<file path="config.mk">
export PLATFORM = asap7
export DESIGN_NAME = reduction_sequencer
export DESIGN_NICKNAME = d
export VERILOG_FILES = /design/src/rtl/reduction_pkg.sv /design/src/rtl/reduce_chunk.sv /design/src/rtl/reduction_sequencer.sv
export SDC_FILE = /design/constraint.sdc
export NUM_CORES = 1
export LEC_CHECK = 0
export ABC_AREA = 1
export BUFFER_PORTS_ARGS = -buffer_cell BUFx2_ASAP7_75t_R
export CELL_PAD_IN_SITES_DETAIL_PLACEMENT = 0
export CELL_PAD_IN_SITES_GLOBAL_PLACEMENT = 2
export CORE_MARGIN = 0.75
export CORE_UTILIZATION = 42
export CORNER = TC
export DETAILED_ROUTE_END_ITERATION = 10
export PLACE_DENSITY = 0.95
export SYNTH_ARGS = -nofsm -noshare
export SYNTH_HDL_FRONTEND = slang
export SYNTH_SLANG_ARGS = --single-unit
</file>
<file path="constraint.sdc">
# times in ps, capacitances in fF
create_clock -name clk -period 600 [get_ports clk]
set_input_delay 150 -clock clk [delete_from_list [all_inputs] [get_ports clk]]
set_output_delay 150 -clock clk [all_outputs]
set_load 1 [all_outputs]
</file>
<file path="src/rtl/reduction_pkg.sv">
// Shared types and constants for the chunked AND/OR/XOR reduction sequencer.
package reduction_pkg;

  typedef enum logic [1:0] {
    IDLE = 2'd0,
    BUSY = 2'd1,
    DONE = 2'd2
  } red_state_e;

  typedef struct packed {
    logic and_r;
    logic or_r;
    logic xor_r;
  } red_result_t;

  localparam logic AND_INIT = 1'b1;
  localparam logic OR_INIT  = 1'b0;
  localparam logic XOR_INIT = 1'b0;

  // Chunk counter width; a single-chunk word still needs a 1-bit counter.
  function automatic int cnt_width(input int nchunk);
    return (nchunk > 1) ? $clog2(nchunk) : 1;
  endfunction

endpackage

</file>
<file path="src/rtl/reduce_chunk.sv">
// Narrow combinational reduction unit shared by all chunks of a word.
module reduce_chunk #(
  parameter int CHUNK = 4
) (
  input  logic [CHUNK-1:0] a,
  output logic             and_a,
  output logic             or_a,
  output logic             xor_a
);

  assign and_a = &a;
  assign or_a  = |a;
  assign xor_a = ^a;

endmodule

</file>
<file path="src/rtl/reduction_sequencer.sv">
// Reduces a WIDTH-bit word CHUNK bits per cycle through one reduce_chunk,
// with valid/ready handshakes on both the word input and the result output.
module reduction_sequencer
  import reduction_pkg::*;
#(
  parameter int WIDTH = 32,
  parameter int CHUNK = 4
) (
  input  logic             clk,
  input  logic             rst_n,
  input  logic             in_valid,
  output logic             in_ready,
  input  logic [WIDTH-1:0] in_data,
  output logic             out_valid,
  input  logic             out_ready,
  output logic             and_r,
  output logic             or_r,
  output logic             xor_r,
  output logic             busy
);

  localparam int NCHUNK = WIDTH / CHUNK;
  localparam int CW     = cnt_width(NCHUNK);

  generate
    if (CHUNK <= 0 || WIDTH <= 0 || (WIDTH % CHUNK) != 0) begin : g_bad_params
      $error("reduction_sequencer: WIDTH must be a positive multiple of CHUNK");
    end
  endgenerate

  red_state_e       state_q;
  logic [WIDTH-1:0] shreg_q;
  logic [WIDTH-1:0] shreg_d;
  logic [CW-1:0]    cnt_q;
  red_result_t      acc_q;
  red_result_t      acc_d;
  red_result_t      res_q;
  logic             in_ready_q;
  logic             out_valid_q;
  logic             busy_q;
  logic             c_and;
  logic             c_or;
  logic             c_xor;
  logic             last_chunk;

  reduce_chunk #(.CHUNK(CHUNK)) u_reduce (
    .a     (shreg_q[CHUNK-1:0]),
    .and_a (c_and),
    .or_a  (c_or),
    .xor_a (c_xor)
  );

  // A single-chunk word has nothing left to shift in.
  generate
    if (NCHUNK > 1) begin : g_shift
      assign shreg_d = {{CHUNK{1'b0}}, shreg_q[WIDTH-1:CHUNK]};
    end else begin : g_noshift
      assign shreg_d = '0;
    end
  endgenerate

  always_comb begin
    acc_d       = acc_q;
    acc_d.and_r = acc_q.and_r & c_and;
    acc_d.or_r  = acc_q.or_r | c_or;
    acc_d.xor_r = acc_q.xor_r ^ c_xor;
  end

  assign last_chunk = (cnt_q == CW'(NCHUNK - 1));

  always_ff @(posedge clk or negedge rst_n) begin
    if (!rst_n) begin
      state_q     <= IDLE;
      shreg_q     <= '0;
      cnt_q       <= '0;
      acc_q       <= '0;
      res_q       <= '0;
      in_ready_q  <= 1'b1;
      out_valid_q <= 1'b0;
      busy_q      <= 1'b0;
    end else begin
      case (state_q)
        IDLE: begin
          if (in_valid && in_ready_q) begin
            shreg_q     <= in_data;
            acc_q.and_r <= AND_INIT;
            acc_q.or_r  <= OR_INIT;
            acc_q.xor_r <= XOR_INIT;
            cnt_q       <= '0;
            in_ready_q  <= 1'b0;
            busy_q      <= 1'b1;
            state_q     <= BUSY;
          end
        end
        BUSY: begin
          acc_q   <= acc_d;
          shreg_q <= shreg_d;
          if (last_chunk) begin
            res_q       <= acc_d;
            out_valid_q <= 1'b1;
            state_q     <= DONE;
          end else begin
            cnt_q <= cnt_q + CW'(1);
          end
        end
        DONE: begin
          if (out_ready) begin
            out_valid_q <= 1'b0;
            in_ready_q  <= 1'b1;
            busy_q      <= 1'b0;
            state_q     <= IDLE;
          end
        end
        default: begin
          state_q     <= IDLE;
          in_ready_q  <= 1'b1;
          out_valid_q <= 1'b0;
          busy_q      <= 1'b0;
        end
      endcase
    end
  end

  assign in_ready  = in_ready_q;
  assign out_valid = out_valid_q;
  assign busy      = busy_q;
  assign and_r     = res_q.and_r;
  assign or_r      = res_q.or_r;
  assign xor_r     = res_q.xor_r;

endmodule

</file>
# --- Word-level counts from Yosys, hierarchy flattened ---
# Cells that the tools add are included.
totals:
  register_bits: 46
  latchBits: 0
  ram_bits: 0
  rom_bits: 0
  input_bits: 36
  output_inout_bits: 6
  word_cells: 56
  memories: 0
classes:
  n_addsub: 1
  mul: 0
  div_mod_pow: 0
  n_lt_le_gt_ge: 0
  eq_ne: 7
  shifts: 0
  n_mux: 19
  n_bitwise: 5
  reduce_logical: 12
ops:
  columns: ["op", "count"]
  rows:
  - ["$pmux 32 s2", 1]
  - ["$mux 32", 1]
  - ["$pmux 3 s2", 2]
  - ["$reduce_and 3->1", 4]
  - ["$mux 3", 3]
  - ["$pmux 1 s3", 3]
  - ["$ne 2x2->1 const B", 4]
  - ["$mux 2", 3]
  - ["$pmux 2 s3", 1]
  - ["$mux 1", 5]
  - ["$reduce_and 2->1", 2]
  - ["$reduce_and 4->1", 1]
  - ["$reduce_or 4->1", 1]
  - ["$reduce_xor 4->1", 1]
  - ["$add 3x1->3 const B", 1]
  - ["$eq 3x3->1 const B", 1]
  - ["$eq 2x1->1 const B", 1]
  - ["$eq 2x2->1 const B", 1]
  - ["$logic_not 2->1", 1]
  - ["$not 1->1", 2]
  - ["$reduce_bool 2->1", 1]
  - ["$and 1x1->1", 1]
  - ["$logic_and 1x1->1", 1]
  - ["$or 1x1->1", 1]
  - ["$xor 1x1->1", 1]

# --- Longest topological paths before layout ---
# Gate-level depths: netlist of run 1.
logic_depth:
  word_depth: 3
  depth_mapped: 8
  ltp_nobuf: 6

# --- Modules after synthesis ---
# A second synthesis of run 1 with hierarchy kept.
unflattened:
  hier_cells: 271
  area_unflattened_um2: 39.060
by_module_without_submodules:
  columns: ["module", "n_inst", "cells_per_inst", "area_per_inst_um2", "seq_area_each_um2"]
  rows:
  - ["reduction_sequencer", 1, 266, 38.331, 17.438]
  - ["reduce_chunk", 1, 5, 0.729, 0.000]

# --- Worst setup path after synthesis of run 1 ---
# OpenSTA, ideal clock, no wires.
synth_path:
  path_kind: "input -> register"
  from: "in in_valid"
  to: "reg acc_q[1] (netlist name)"
  setup_time_ps: 28.4
  arrival_time_ps: 255.3
  t_required_ps: 571.6
  path_slack_ps: 316.3
  path_stages: 5
  path_buffers: 1
  path_cell_list: "AO21x2 NAND2x2 BUFx6f INVx2 OAI22x1"
synth_via:
  elab_chain_len: 3
synth_rtl:
  columns: ["item", "line", "rtl"]
  rows:
  - ["from (decl)", "reduction_sequencer.sv:11", "input logic in_valid,"]
  - ["$logic_and 1x1->1", "reduction_sequencer.sv:84", "if (in_valid && in_ready_q) begin"]
  - ["$ne 2x2->1 (no line)", null, null]
  - ["$reduce_and 2->1 (no line)", null, null]
  - ["to (decl)", "reduction_sequencer.sv:35", "red_result_t acc_q;"]
# Every way passes these cells.
# A chain may end at the register's enable or synchronous reset.

# --- Worst setup path after layout of run 1 ---
layout_path:
  from: "reg state_q[1]"
  to: "reg shreg_q[9]"
layout_via:
  elab_chain_len: 3
  elab_cells_between_ends: 6
  cone_classes: "eq/ne (2); mux (1); reduce/logical (3)"
layout_rtl:
  columns: ["item", "line", "rtl"]
  rows:
  - ["from (decl)", "reduction_sequencer.sv:31", "red_state_e state_q;"]
  - ["from (signal assigned)", "reduction_sequencer.sv:73", "state_q <= IDLE;"]
  - ["from (signal assigned)", "reduction_sequencer.sv:92", "state_q <= BUSY;"]
  - ["from (signal assigned)", "reduction_sequencer.sv:101", "state_q <= DONE;"]
  - ["$eq 2x1->1 or $logic_not 2->1 (tied branches)", "reduction_sequencer.sv:82", "case (state_q)"]
  - ["$reduce_bool 2->1 (no line) or $ne 2x2->1 (tied branches)", null, null]
  - ["$reduce_and 2->1 (no line)", null, null]
  - ["to (signal assigned)", "reduction_sequencer.sv:85", "shreg_q <= in_data;"]
  - ["to (signal assigned)", "reduction_sequencer.sv:97", "shreg_q <= shreg_d;"]
  - ["to (decl)", "reduction_sequencer.sv:32", "logic [WIDTH-1:0] shreg_q;"]
# Several ways; a longest one is shown, not always the timed one.

==> summary.txt, run 1 <==
Logic synthesis
  – Synth cell types: 29
  – FF+latch count, synth: 46
  – Combinational family with the most area after synthesis: compound AO/OA/AOI/OAI gates
  – Compound-Gate Fraction of Synth Area: 0.215
  – Sequential share of the synthesized area: 0.482
  – Top cell type by total area after synthesis: DFFASRHQNx1
  – Largest cells by area after synthesis: DFFASRHQNx1 (48%), OA21x2 (8.8%), NAND2x1 (8.7%)
  – Synth Area per Inst: ~0.15 µm²
  – Post-synthesis adder-cell area fraction: 0
  – Top-area cell type share of the netlist area: 0.482
  – Synthesized area: between 30 and 40 µm²
  – Cells after Synth: 243
  – Xor and xnor area share after synthesis: 0.0177
  – Yosys Warn Count: 1
  – Simple-Gate Fraction of Synth Area: 0.214

Route
  – M3 WL: roughly 300 µm
  – Routed WL: 570 µm
  – 1st-iter DRT viols: between 60 and 70
  – Vias per Instance: just under 6
  – Routed M4 length: between 30 and 40 µm
  – Wire per inst: approximately 1.5 µm
  – Post-route ant nets: 0
  – Uppermost layer routed: M5
  – DRC viols: 0
  – WL M2: 214 µm
  – Detailed-route via count: roughly 2300
  – DRT Pass-1 Iters: 2

Power
  – Maximum vdd drop: approximately 3600 µV
  – Pwr dens: between 10000 and 15000 nW/µm²
  – Total Power: about 0.00056 W
  – Leakage: 25.5 nW

Clock network
  – Later-pin clock latency in the skew report: approximately 57 ps
  – Htree depth: 2
  – CTS max path bufs: 2
  – Post-CTS Setup Repair Bufs: 0
  – TritonCTS Buffers: 5
  – CTS tree: built
  – CTS Root Cell: BUFx2
  – Clk slew on worst S/H paths: around 38 ps
  – Hold_buf cts: 0
  – Clock sinks: 46
  – Post_cts resized: 0

Floorplan
  – Core area: around 85 µm²
  – Row cnt: 34
  – Die Ht: 10.8 µm
  – Starting Density: 0.427
  – I/O pin cnt: 42
  – Area of the die: about 120 µm²
  – Chip Width: 10.8 µm

Layout
  – P&R area growth vs syn: 16.9%
  – Layout cell share with drive strength beyond 1: 0.302
  – Final #Nets: 360
  – Antenna Diode Count: 0
  – Fill count: about 480

STA
  – Final hold vios: 0
  – Final Setup Violations: 0
  – Period utilization: 0.584
  – Final number of max-transition violations: 0
  – FMAX: between 2000 and 3000 MHz
  – Min Tclk post-route: ~350 ps
  – Worst Tran Pin Value: just over 200 ps
  – Setup TNS: 0 ps
  – Worst Skew: 6.40 ps
  – RSZ-0062 raised after global routing: no
  – Slew HR: 0.369

Worst setup path
  – Crit Path Max Fanout: 40
  – CP arrival: slightly below 400 ps
  – Highest cell delay on the worst timing path: just over 100 ps
  – Crit start category: register
  – Kind of critical path: reg -> reg
  – CP delay by family, top: flip-flops
  – Worst Path Buf+Inv: 1
  – Critical-path cell list: NAND2x1, AO21x2, NAND2x2, BUFx3, OA21x2
  – Crit path max-delay cell type: DFFASRHQNx1
  – CP Capture Type: register
  – WP data required: approximately 640 ps

Placed design
  – Hpwl dp: about 400 µm
  – # port buffers: 41
  – GP Congestion: about 0.54

Flow run
  – Max Cap Viol: 0

Global route
  – Number of global-route vias before repair: roughly 2200
  – Largest net degree at the start of global routing: 55
  – Gr ovfl total: 0
  – GRT Resource Usage Total: 0.0638
  – First-pass GRT wire length: between 900 and 1000 µm

Status
  – Status: complete, no violations

Hold path
  – Hold crit path type: reg -> reg
## placed cells by master, fill, tap and decap left out
cell type,instances
OAI21x1,7
OR5x1,1
AO21x2,1
AO21x1,31
DFFASRHQNx1,46
OA21x2,31
INVx4,1
OR2x2,1
OAI22x1,1
AO22x2,4
NAND2x2,1
OR3x1,1
XOR2x2,3
AND4x1,2
BUFx3,1
INVx1,15
AOI21x1,2
BUFx10,2
NAND3x1,2
NOR2x1,32
XNOR2x2,1
AND3x1,4
NAND2x1,36
BUFx2,46
INVx2,2
NOR2x2,2
AND2x2,2
TIEHIx1,46
## through the flow
stage	setup slack, ps	instance area (µm²)	hold WS [ps]	instances	utilization
after floorplan	316	38.1	53.5	288	-
after global placement	192	41.5	55.7	385	0.490
after detailed placement	194	41.5	55.8	385	0.490
after CTS	243	42.3	53.6	392	0.499
after global routing	228	42.3	55.2	392	0.499
final	250	42.3	53.7	392	0.499
## power breakdown
part / leakage (nW) / switching [W] / internal [W]
combinational: 16.5 / 0.000155 / 0.000152
sequential: 8.08 / 0.0000424 / 0.000159
clock: 0.955 / 0.0000280 / 0.0000225
total: 25.5 / 0.000226 / 0.000334
## kinds of logic after synthesis
| group | after synthesis |
|---|---|
| and+or+nand+nor | 84 |
| other | 1 |
| xor gates and xnor gates | 4 |
| DFF | 46 |
| AOI/OAI and AO/OA | 77 |
| buffers and inverters | 31 |
## registers in the layout (all words and copies together) (netlist names)
register,cells
state_q,2
or_r,1
shreg_q,32
busy,1
xor_r,1
acc_q,3
in_ready,1
and_r,1
cnt_q,3
out_valid,1
## per-layer routing
metal | GRT usage | vias up
M7 | 0 | -
M6 | 0 | 0
M5 | 0.0208 | 0
M4 | 0.0178 | 32
M3 | 0.139 | 109
M2 | 0.132 | 1259
M1 | - | 907
## worst reg2reg max path, stage by stage, from the launching register on
cell	delay, ps
DFFASRHQNx1	103
NAND2x1	18
AO21x2	32
NAND2x2	73
BUFx3	74
OA21x2	39
## cell type report
class	instances	area [µm²]	area share
repair buffers	42	3.08	0.0728
well taps	68	1.98	0.0469
clock buffers	7	0.773	0.0183
inverters	18	0.860	0.0204
flip-flops and latches	46	17.4	0.413
tie cells	46	2.01	0.0476
multi-input cells	165	16.1	0.382
## synthesized netlist by cell type
library cell / instances
OR2x2: 1
TIEHIx1: 1
BUFx6f: 4
OR3x1: 1
NAND2x1: 36
OA21x2: 31
INVx1: 15
INVx2: 2
NAND2x2: 1
AND4x1: 2
AO21x1: 31
OAI22x1: 1
AO21x2: 1
OAI21x1: 7
OR5x1: 1
AND3x1: 4
XNOR2x2: 1
NOR2x2: 2
NAND3x1: 2
XOR2x2: 3
AOI21x1: 2
AO22x2: 4
INVx4: 1
DFFASRHQNx1: 46
BUFx2: 2
BUFx3: 5
AND2x2: 2
BUFx12f: 2
NOR2x1: 32
## path summary, 6_finish.rpt
check	cells after the start	from	to	slack, ps
setup / recovery	5	state_q[1]$_DFFE_PN0P_	shreg_q[9]$_DFFE_PN0P_	250
hold / removal	1	acc_q[1]$_DFFE_PN0P_	acc_q[1]$_DFFE_PN0P_	54
setup reg to reg	5	state_q[1]$_DFFE_PN0P_	shreg_q[9]$_DFFE_PN0P_	250
hold reg to reg	1	acc_q[1]$_DFFE_PN0P_	acc_q[1]$_DFFE_PN0P_	54
max in group asynchronous	1	rst_n	in_ready$_DFFE_PN1P_	388
min in group asynchronous	1	rst_n	shreg_q[5]$_DFFE_PN0P_	128
(Power assumes the default switching activity.)
==> run 2, diff against run 1 <==
--- a/config.mk
+++ b/config.mk
@@ -10,10 +10,10 @@
 export CELL_PAD_IN_SITES_DETAIL_PLACEMENT = 0
 export CELL_PAD_IN_SITES_GLOBAL_PLACEMENT = 2
 export CORE_MARGIN = 0.75
-export CORE_UTILIZATION = 42
+export CORE_UTILIZATION = 35
 export CORNER = TC
 export DETAILED_ROUTE_END_ITERATION = 10
-export PLACE_DENSITY = 0.95
+export PLACE_DENSITY = 0.85
 export SYNTH_ARGS = -nofsm -noshare
 export SYNTH_HDL_FRONTEND = slang
 export SYNTH_SLANG_ARGS = --single-unit
==> constraint.sdc (replaced) <==
# times in ps, capacitances in fF
create_clock -name clk -period 290 [get_ports clk]
set_input_delay 72.5 -clock clk [delete_from_list [all_inputs] [get_ports clk]]
set_output_delay 72.5 -clock clk [all_outputs]
set_load 1 [all_outputs]
==> run 2 against run 1 <==
Effect of this change: via count fell by 0.95%; fmax rose by 36%; largest cell class unchanged; critical endpoint is now shreg_q[10]$_DFFE_PN0P_; utilization fell by 7.0 points.
==> summary.txt, run 2 (synthesis gave the netlist of run 1 again) <==
STA
  – RSZ-0062 raised after global routing: no
  – Final Setup Violations: 0 (unchanged)
  – Slew HR: 0.743 (+0.374)
  – Setup TNS: 0 ps (unchanged)
  – Min Tclk post-route: 259 ps (-91.9 ps)
  – Worst Tran Pin Value: 82.3 ps (-120 ps)
  – Final number of max-transition violations: 0 (unchanged)
  – Worst Skew: 5.36 ps (-1.04 ps)
  – Final hold vios: 0 (unchanged)
  – FMAX: 3870 MHz (+36%)
  – Period utilization: 0.891 (+0.307)

Global route
  – GR peak layer: M2
  – GRT Resource Usage Total: 0.0573 (-0.00647)
  – First-pass GRT wire length: 1010 µm (+7.8%)
  – Largest net degree at the start of global routing: 41 (-25%)
  – GR M3 Demand/Resource: 0.115 (-0.0245)
  – M2 Use GR: 0.132 (-0.000272)
  – Gr ovfl total: 0 (unchanged)
  – GR M4 Demand/Resource: 0.0192 (+0.00139)
  – Number of global-route vias before repair: 2219 (-0.14%)

Power
  – Total Power: 0.00119 W (+110%)
  – Maximum vdd drop: 7940 µV (+120%)
  – Pwr dens: 27400 nW/µm² (+110%)
  – Leakage: 27.0 nW (+5.8%)

Worst setup path
  – Crit Reg-Reg Startpoint: state_q[1]$_DFFE_PN0P_
  – CP Capture Type: register
  – Kind of critical path: reg -> reg
  – CP arrival: 312 ps (-80 ps)
  – Crit Path Max Fanout: 25 (-38%)
  – Crit start category: register
  – R2R Path End: shreg_q[10]$_DFFE_PN0P_
  – WP data required: 343 ps (-298 ps)
  – R2R depth: 7 (+2)
  – R2R Setup Slk: 31 ps (-218 ps)

Route
  – Detailed-route via count: 2285 (-0.95%)
  – Vias per Instance: 5.63 (-4.4%)
  – Post-route ant nets: 0 (unchanged)
  – Routed WL: 601 µm (+5.4%)
  – DRT Pass-1 Iters: 3 (+1)
  – 1st-iter DRT viols: 18 (-70%)
  – DRC viols: 0 (unchanged)
  – Wire per inst: 1.48 µm (+1.8%)

Clock network
  – CTS tree: built
  – Clk slew on worst S/H paths: 42 ps (+3 ps)
  – Clock sinks: 46 (unchanged)
  – CTS max path bufs: 2 (unchanged)
  – TritonCTS Buffers: 5 (unchanged)
  – Post_cts resized: 0 (unchanged)
  – Htree depth: 2 (unchanged)
  – Post-CTS Setup Repair Bufs: 0 (unchanged)
  – Later-pin clock latency in the skew report: 55 ps (about the same)
  – Hold_buf cts: 0 (unchanged)
  – CTS Root Cell: BUFx2

Floorplan
  – Chip Width: 11.7 µm (+8.2%)
  – Area of the die: 136 µm² (+17%)
  – Starting Density: 0.357 (-0.0700)
  – Row cnt: 37 (+8.8%)
  – Die Ht: 11.7 µm (+8.2%)
  – I/O pin cnt: 42 (unchanged)
  – Core area: 101 µm² (+20%)

Layout
  – Max reg flops: 32 (unchanged)
  – Final #Nets: 368 (+2.2%)
  – P&R area growth vs syn: 20.1%
  – Most frequent cells in the layout: DFFASRHQNx1 (46), TIEHIx1 (46), BUFx2 (46)
  – Final cell count without fillers: 406 (+3.6%)
  – Final core utilization: 0.428 (-0.0704)
  – Regs by FF count: shreg_q: 32 flops, acc_q: 3 flops, cnt_q: 3 flops
  – Most flop-heavy register: shreg_q
  – Antenna Diode Count: 0 (unchanged)
  – Fill count: 550 (+14%)
  – Final instance area: 43.4 µm² (+2.8%)
  – Layout cell share with drive strength beyond 1: 0.319 (+0.0168)

Placed design
  – Hpwl dp: 451 µm (+13%)
  – Inst Count DP: 399 (+3.6%)
  – # port buffers: 41 (unchanged)
  – GP Congestion: 0.536 (about the same)
  – Cell Area, Placed: 42.7 µm² (+2.8%)

Flow run
  – Max Cap Viol: 0 (unchanged)

Hold path
  – Hold crit path type: in -> async

Status
  – Status: complete, no violations
==> run 2: changes by cell type in the layout (fill, tap and decap cells not counted) <==
cell / previous run / this run
BUFx3: 1 / 4
BUFx6f: 0 / 5
==> run 2: worst max path at each step <==
stage | startpoint | to | slack [ps] | depth (start not counted)
5_1_grt | state_q[1]$_DFFE_PN0P_ | shreg_q[16]$_DFFE_PN0P_ | 23 | 7
4_1_cts | state_q[1]$_DFFE_PN0P_ | shreg_q[10]$_DFFE_PN0P_ | 35 | 7
6_report | state_q[1]$_DFFE_PN0P_ | shreg_q[10]$_DFFE_PN0P_ | 31 | 7
3_3_place_gp | state_q[1]$_DFFE_PN0P_ | shreg_q[6]$_DFFE_PN0P_ | 42 | 7
3_5_place_dp | state_q[1]$_DFFE_PN0P_ | shreg_q[8]$_DFFE_PN0P_ | 40 | 7
2_1_floorplan | state_q[1]$_DFFE_PN0P_ | shreg_q[2]$_DFFE_PN0P_ | 60 | 7
==> run 2: layout make-up <==
type	count	area, µm²	share of cell area
Clock buffer	7	0.773	0.0178
Sequential cell	46	17.4	0.401
Multi-Input combinational cell	165	16.1	0.371
Tie cell	46	2.01	0.0463
Tap cell	74	2.16	0.0497
Inverter	18	0.860	0.0198
Timing Repair Buffer	50	4.07	0.0937
==> run 2: routing by layer <==
metal / vias up / wire, µm
M1: 923 / -
M2: 1257 / 254
M3: 78 / 297
M4: 27 / 28
M5: 0 / 20
M6: 0 / 0
M7: - / 0
==> run 2: worst max-delay path, cell delays in order, from the launching register on <==
cell and delay (ps):
DFFASRHQNx1 81, INVx2 20, NOR2x2 21, INVx4 37
BUFx6f 33, NOR2x1 11, AO21x1 23, OA21x2 23
==> run 2: stage by stage <==
step | setup WS (ps) | hold slack, ps
3_3_place_gp | 42.0 | 55.1
5_1_grt | 22.9 | 14.7
6_report | 31.5 | 17.2
2_1_floorplan | 60.2 | 45.8
3_5_place_dp | 39.7 | 56.0
4_1_cts | 35.0 | 17.7
==> run 2: where the power goes <==
part,leakage [nW],switching (W),internal [W],total (W)
Clock,0.955,0.0000588,0.0000465,0.000105
Combinational,18.0,0.000330,0.000341,0.000671
Sequential,8.08,0.0000841,0.000330,0.000414
Total,27.0,0.000473,0.000717,0.00119
==> run 3, diff against run 2 <==
--- a/config.mk
+++ b/config.mk
@@ -14,6 +14,7 @@
 export CORNER = TC
 export DETAILED_ROUTE_END_ITERATION = 10
 export PLACE_DENSITY = 0.85
+export REMOVE_ABC_BUFFERS = 1
 export SYNTH_ARGS = -nofsm -noshare
 export SYNTH_HDL_FRONTEND = slang
 export SYNTH_SLANG_ARGS = --single-unit
==> constraint.sdc (replaced) <==
# times in ps, capacitances in fF
create_clock -name clk -period 290 [get_ports clk]
set_input_delay 72.5 -clock clk [delete_from_list [all_inputs] [get_ports clk]]
set_output_delay 72.5 -clock clk [all_outputs]
set_load 0.5 [all_outputs]
==> run 3 against run 2 <==
Effect of this change: worst hold slack got worse by 4.4 ps; largest power group unchanged; first-iteration DRC count is 67% higher; critical path depth shrank 1.
==> summary.txt, run 3 (synthesis gave the netlist of run 1 again) <==
Layout
  – P&R area growth vs syn: 19.6%
  – Final #Nets: 366 (-0.54%)
  – Max reg flops: 32 (unchanged)
  – Final core utilization: 0.427 (-0.00173)
  – Final cell count without fillers: 404 (-0.49%)
  – Most frequent cells in the layout: DFFASRHQNx1 (46), TIEHIx1 (46), BUFx2 (46)
  – Regs by FF count: shreg_q: 32 flops, acc_q: 3 flops, cnt_q: 3 flops
  – Antenna Diode Count: 0 (unchanged)
  – Layout cell share with drive strength beyond 1: 0.315 (-0.00413)
  – Most flop-heavy register: shreg_q

STA
  – Setup ws final: 23.0 ps (-8.53 ps)
  – Worst Skew: 6.04 ps (+0.683 ps)
  – Final hold vios: 0 (unchanged)
  – Final Setup Violations: 0 (unchanged)
  – Min Tclk post-route: 267 ps (+8.53 ps)
  – RSZ-0062 raised after global routing: no
  – FMAX: 3740 MHz (-3.2%)
  – Period utilization: 0.921 (+0.0294)
  – Setup TNS: 0 ps (unchanged)
  – Slew HR: 0.776 (+0.0327)
  – Final number of max-transition violations: 0 (unchanged)
  – Worst Tran Pin Value: 71.8 ps (-10.4 ps)

Clock network
  – CTS Root Cell: BUFx2
  – TritonCTS Buffers: 5 (unchanged)
  – Post_cts resized: 0 (unchanged)
  – CTS tree: built
  – Clk slew on worst S/H paths: 38 ps (-3 ps)
  – Htree depth: 2 (unchanged)
  – Post-CTS Setup Repair Bufs: 0 (unchanged)
  – Later-pin clock latency in the skew report: 56 ps (about the same)
  – CTS max path bufs: 2 (unchanged)
  – Clock sinks: 46 (unchanged)
  – Hold_buf cts: 0 (unchanged)

Power
  – Pwr dens: 27200 nW/µm² (-0.64%)
  – Maximum vdd drop: 8200 µV (+3.2%)
  – Total Power: 0.00118 W (-1.0%)
  – Leakage: 26.8 nW (-0.79%)

Floorplan
  – I/O pin cnt: 42 (unchanged)
  – Chip Width: 11.7 µm (unchanged)
  – Die Ht: 11.7 µm (unchanged)
  – Row cnt: 37 (unchanged)
  – Starting Density: 0.357 (unchanged)
  – Core area: 101 µm² (unchanged)
  – Area of the die: 136 µm² (unchanged)

Worst setup path
  – Critical path capture point: shreg_q[3]$_DFFE_PN0P_
  – WP depth: 6 (-1)
  – CP delay by family, top: flip-flops
  – WP data required: 329 ps (-14 ps)
  – Kind of critical path: reg -> reg
  – R2R Path End: shreg_q[3]$_DFFE_PN0P_
  – CP arrival: 306 ps (-5 ps)
  – Crit path max-delay cell type: DFFASRHQNx1
  – Highest cell delay on the worst timing path: 93 ps (+12 ps)
  – Crit Path Max Fanout: 28 (+12%)
  – R2R Setup Slk: 23 ps (-9 ps)
  – Worst Path Buf+Inv: 1 (-2)
  – CP Capture Type: register
  – Crit start category: register
  – Worst setup startpoint: state_q[1]$_DFFE_PN0P_
  – Critical-path cell list: NAND2x1, AO21x2, NAND2x2, BUFx6f, NAND2x1, OA21x2
  – Crit Reg-Reg Startpoint: state_q[1]$_DFFE_PN0P_
  – CP most frequent cell: NAND2x1
  – R2R depth: 6 (-1)

Placed design
  – Hpwl dp: 439 µm (-2.6%)
  – GP Congestion: 0.509 (-5.0%)
  – Worst slack at placement: 29.3 ps (-10.4 ps)
  – # port buffers: 41 (unchanged)
  – Inst Count DP: 397 (-0.50%)

Route
  – Wire per inst: 1.45 µm (-1.8%)
  – DRC viols: 0 (unchanged)
  – 1st-iter DRT viols: 30 (+12)
  – DRT Pass-1 Iters: 3 (unchanged)
  – Vias per Instance: 5.73 (+1.7%)
  – Post-route ant nets: 0 (unchanged)
  – Routed WL: 587 µm (-2.3%)
  – Detailed-route via count: 2313 (+1.2%)

Global route
  – GRT Resource Usage Total: 0.0558 (-0.00152)
  – Largest net degree at the start of global routing: 36 (-12%)
  – Gr ovfl total: 0 (unchanged)
  – Number of global-route vias before repair: 2248 (+1.3%)
  – First-pass GRT wire length: 991 µm (-1.5%)

Status
  – Status: complete, no violations

Hold path
  – Hold crit path type: in -> async

Flow run
  – Max Cap Viol: 0 (unchanged)
==> run 3: cell count changes in the layout (fill, tap and decap cells not counted), sizes merged <==
cell  change
BUF       -2
==> run 3: how the worst min path moves through the flow <==
stage | from | end | cells past startpoint
finish | rst_n | and_r$_DFFE_PN0P_ | 1
global route | rst_n | and_r$_DFFE_PN0P_ | 1
detailed placement | acc_q[1]$_DFFE_PN0P_ | acc_q[1]$_DFFE_PN0P_ | 1
global placement | acc_q[1]$_DFFE_PN0P_ | acc_q[1]$_DFFE_PN0P_ | 1
floorplan | rst_n | in_ready$_DFFE_PN1P_ | 0
CTS | rst_n | and_r$_DFFE_PN0P_ | 1
==> run 3: final cells by class <==
cell class	count	area, µm²
Clock buffer	7	0.773
Fill cell	537	58.2
Inverter	18	0.860
Multi-Input combinational cell	165	16.1
Sequential cell	46	17.4
Tap cell	74	2.16
Tie cell	46	2.01
Timing Repair Buffer	48	3.89
==> run 3: layer usage <==
metal / GRT usage / wire length, µm
M4: 0.0192 / 40
M6: 0 / 0
M3: 0.112 / 284
M7: 0 / 0
M2: 0.128 / 245
M5: 0.0138 / 17
==> run 3: through the flow <==
stage	area [µm²]	hold WS (ps)
floorplan	36.4	45.8
global placement	42.5	55.3
detailed placement	42.5	56.2
CTS	43.3	12.9
global route	43.3	9.78
finish	43.3	12.8
==> run 3: report_power, final <==
part	switching [W]	internal, W
Clock	0.0000580	0.0000465
Sequential	0.0000851	0.000330
Combinational	0.000324	0.000334
Total	0.000467	0.000710
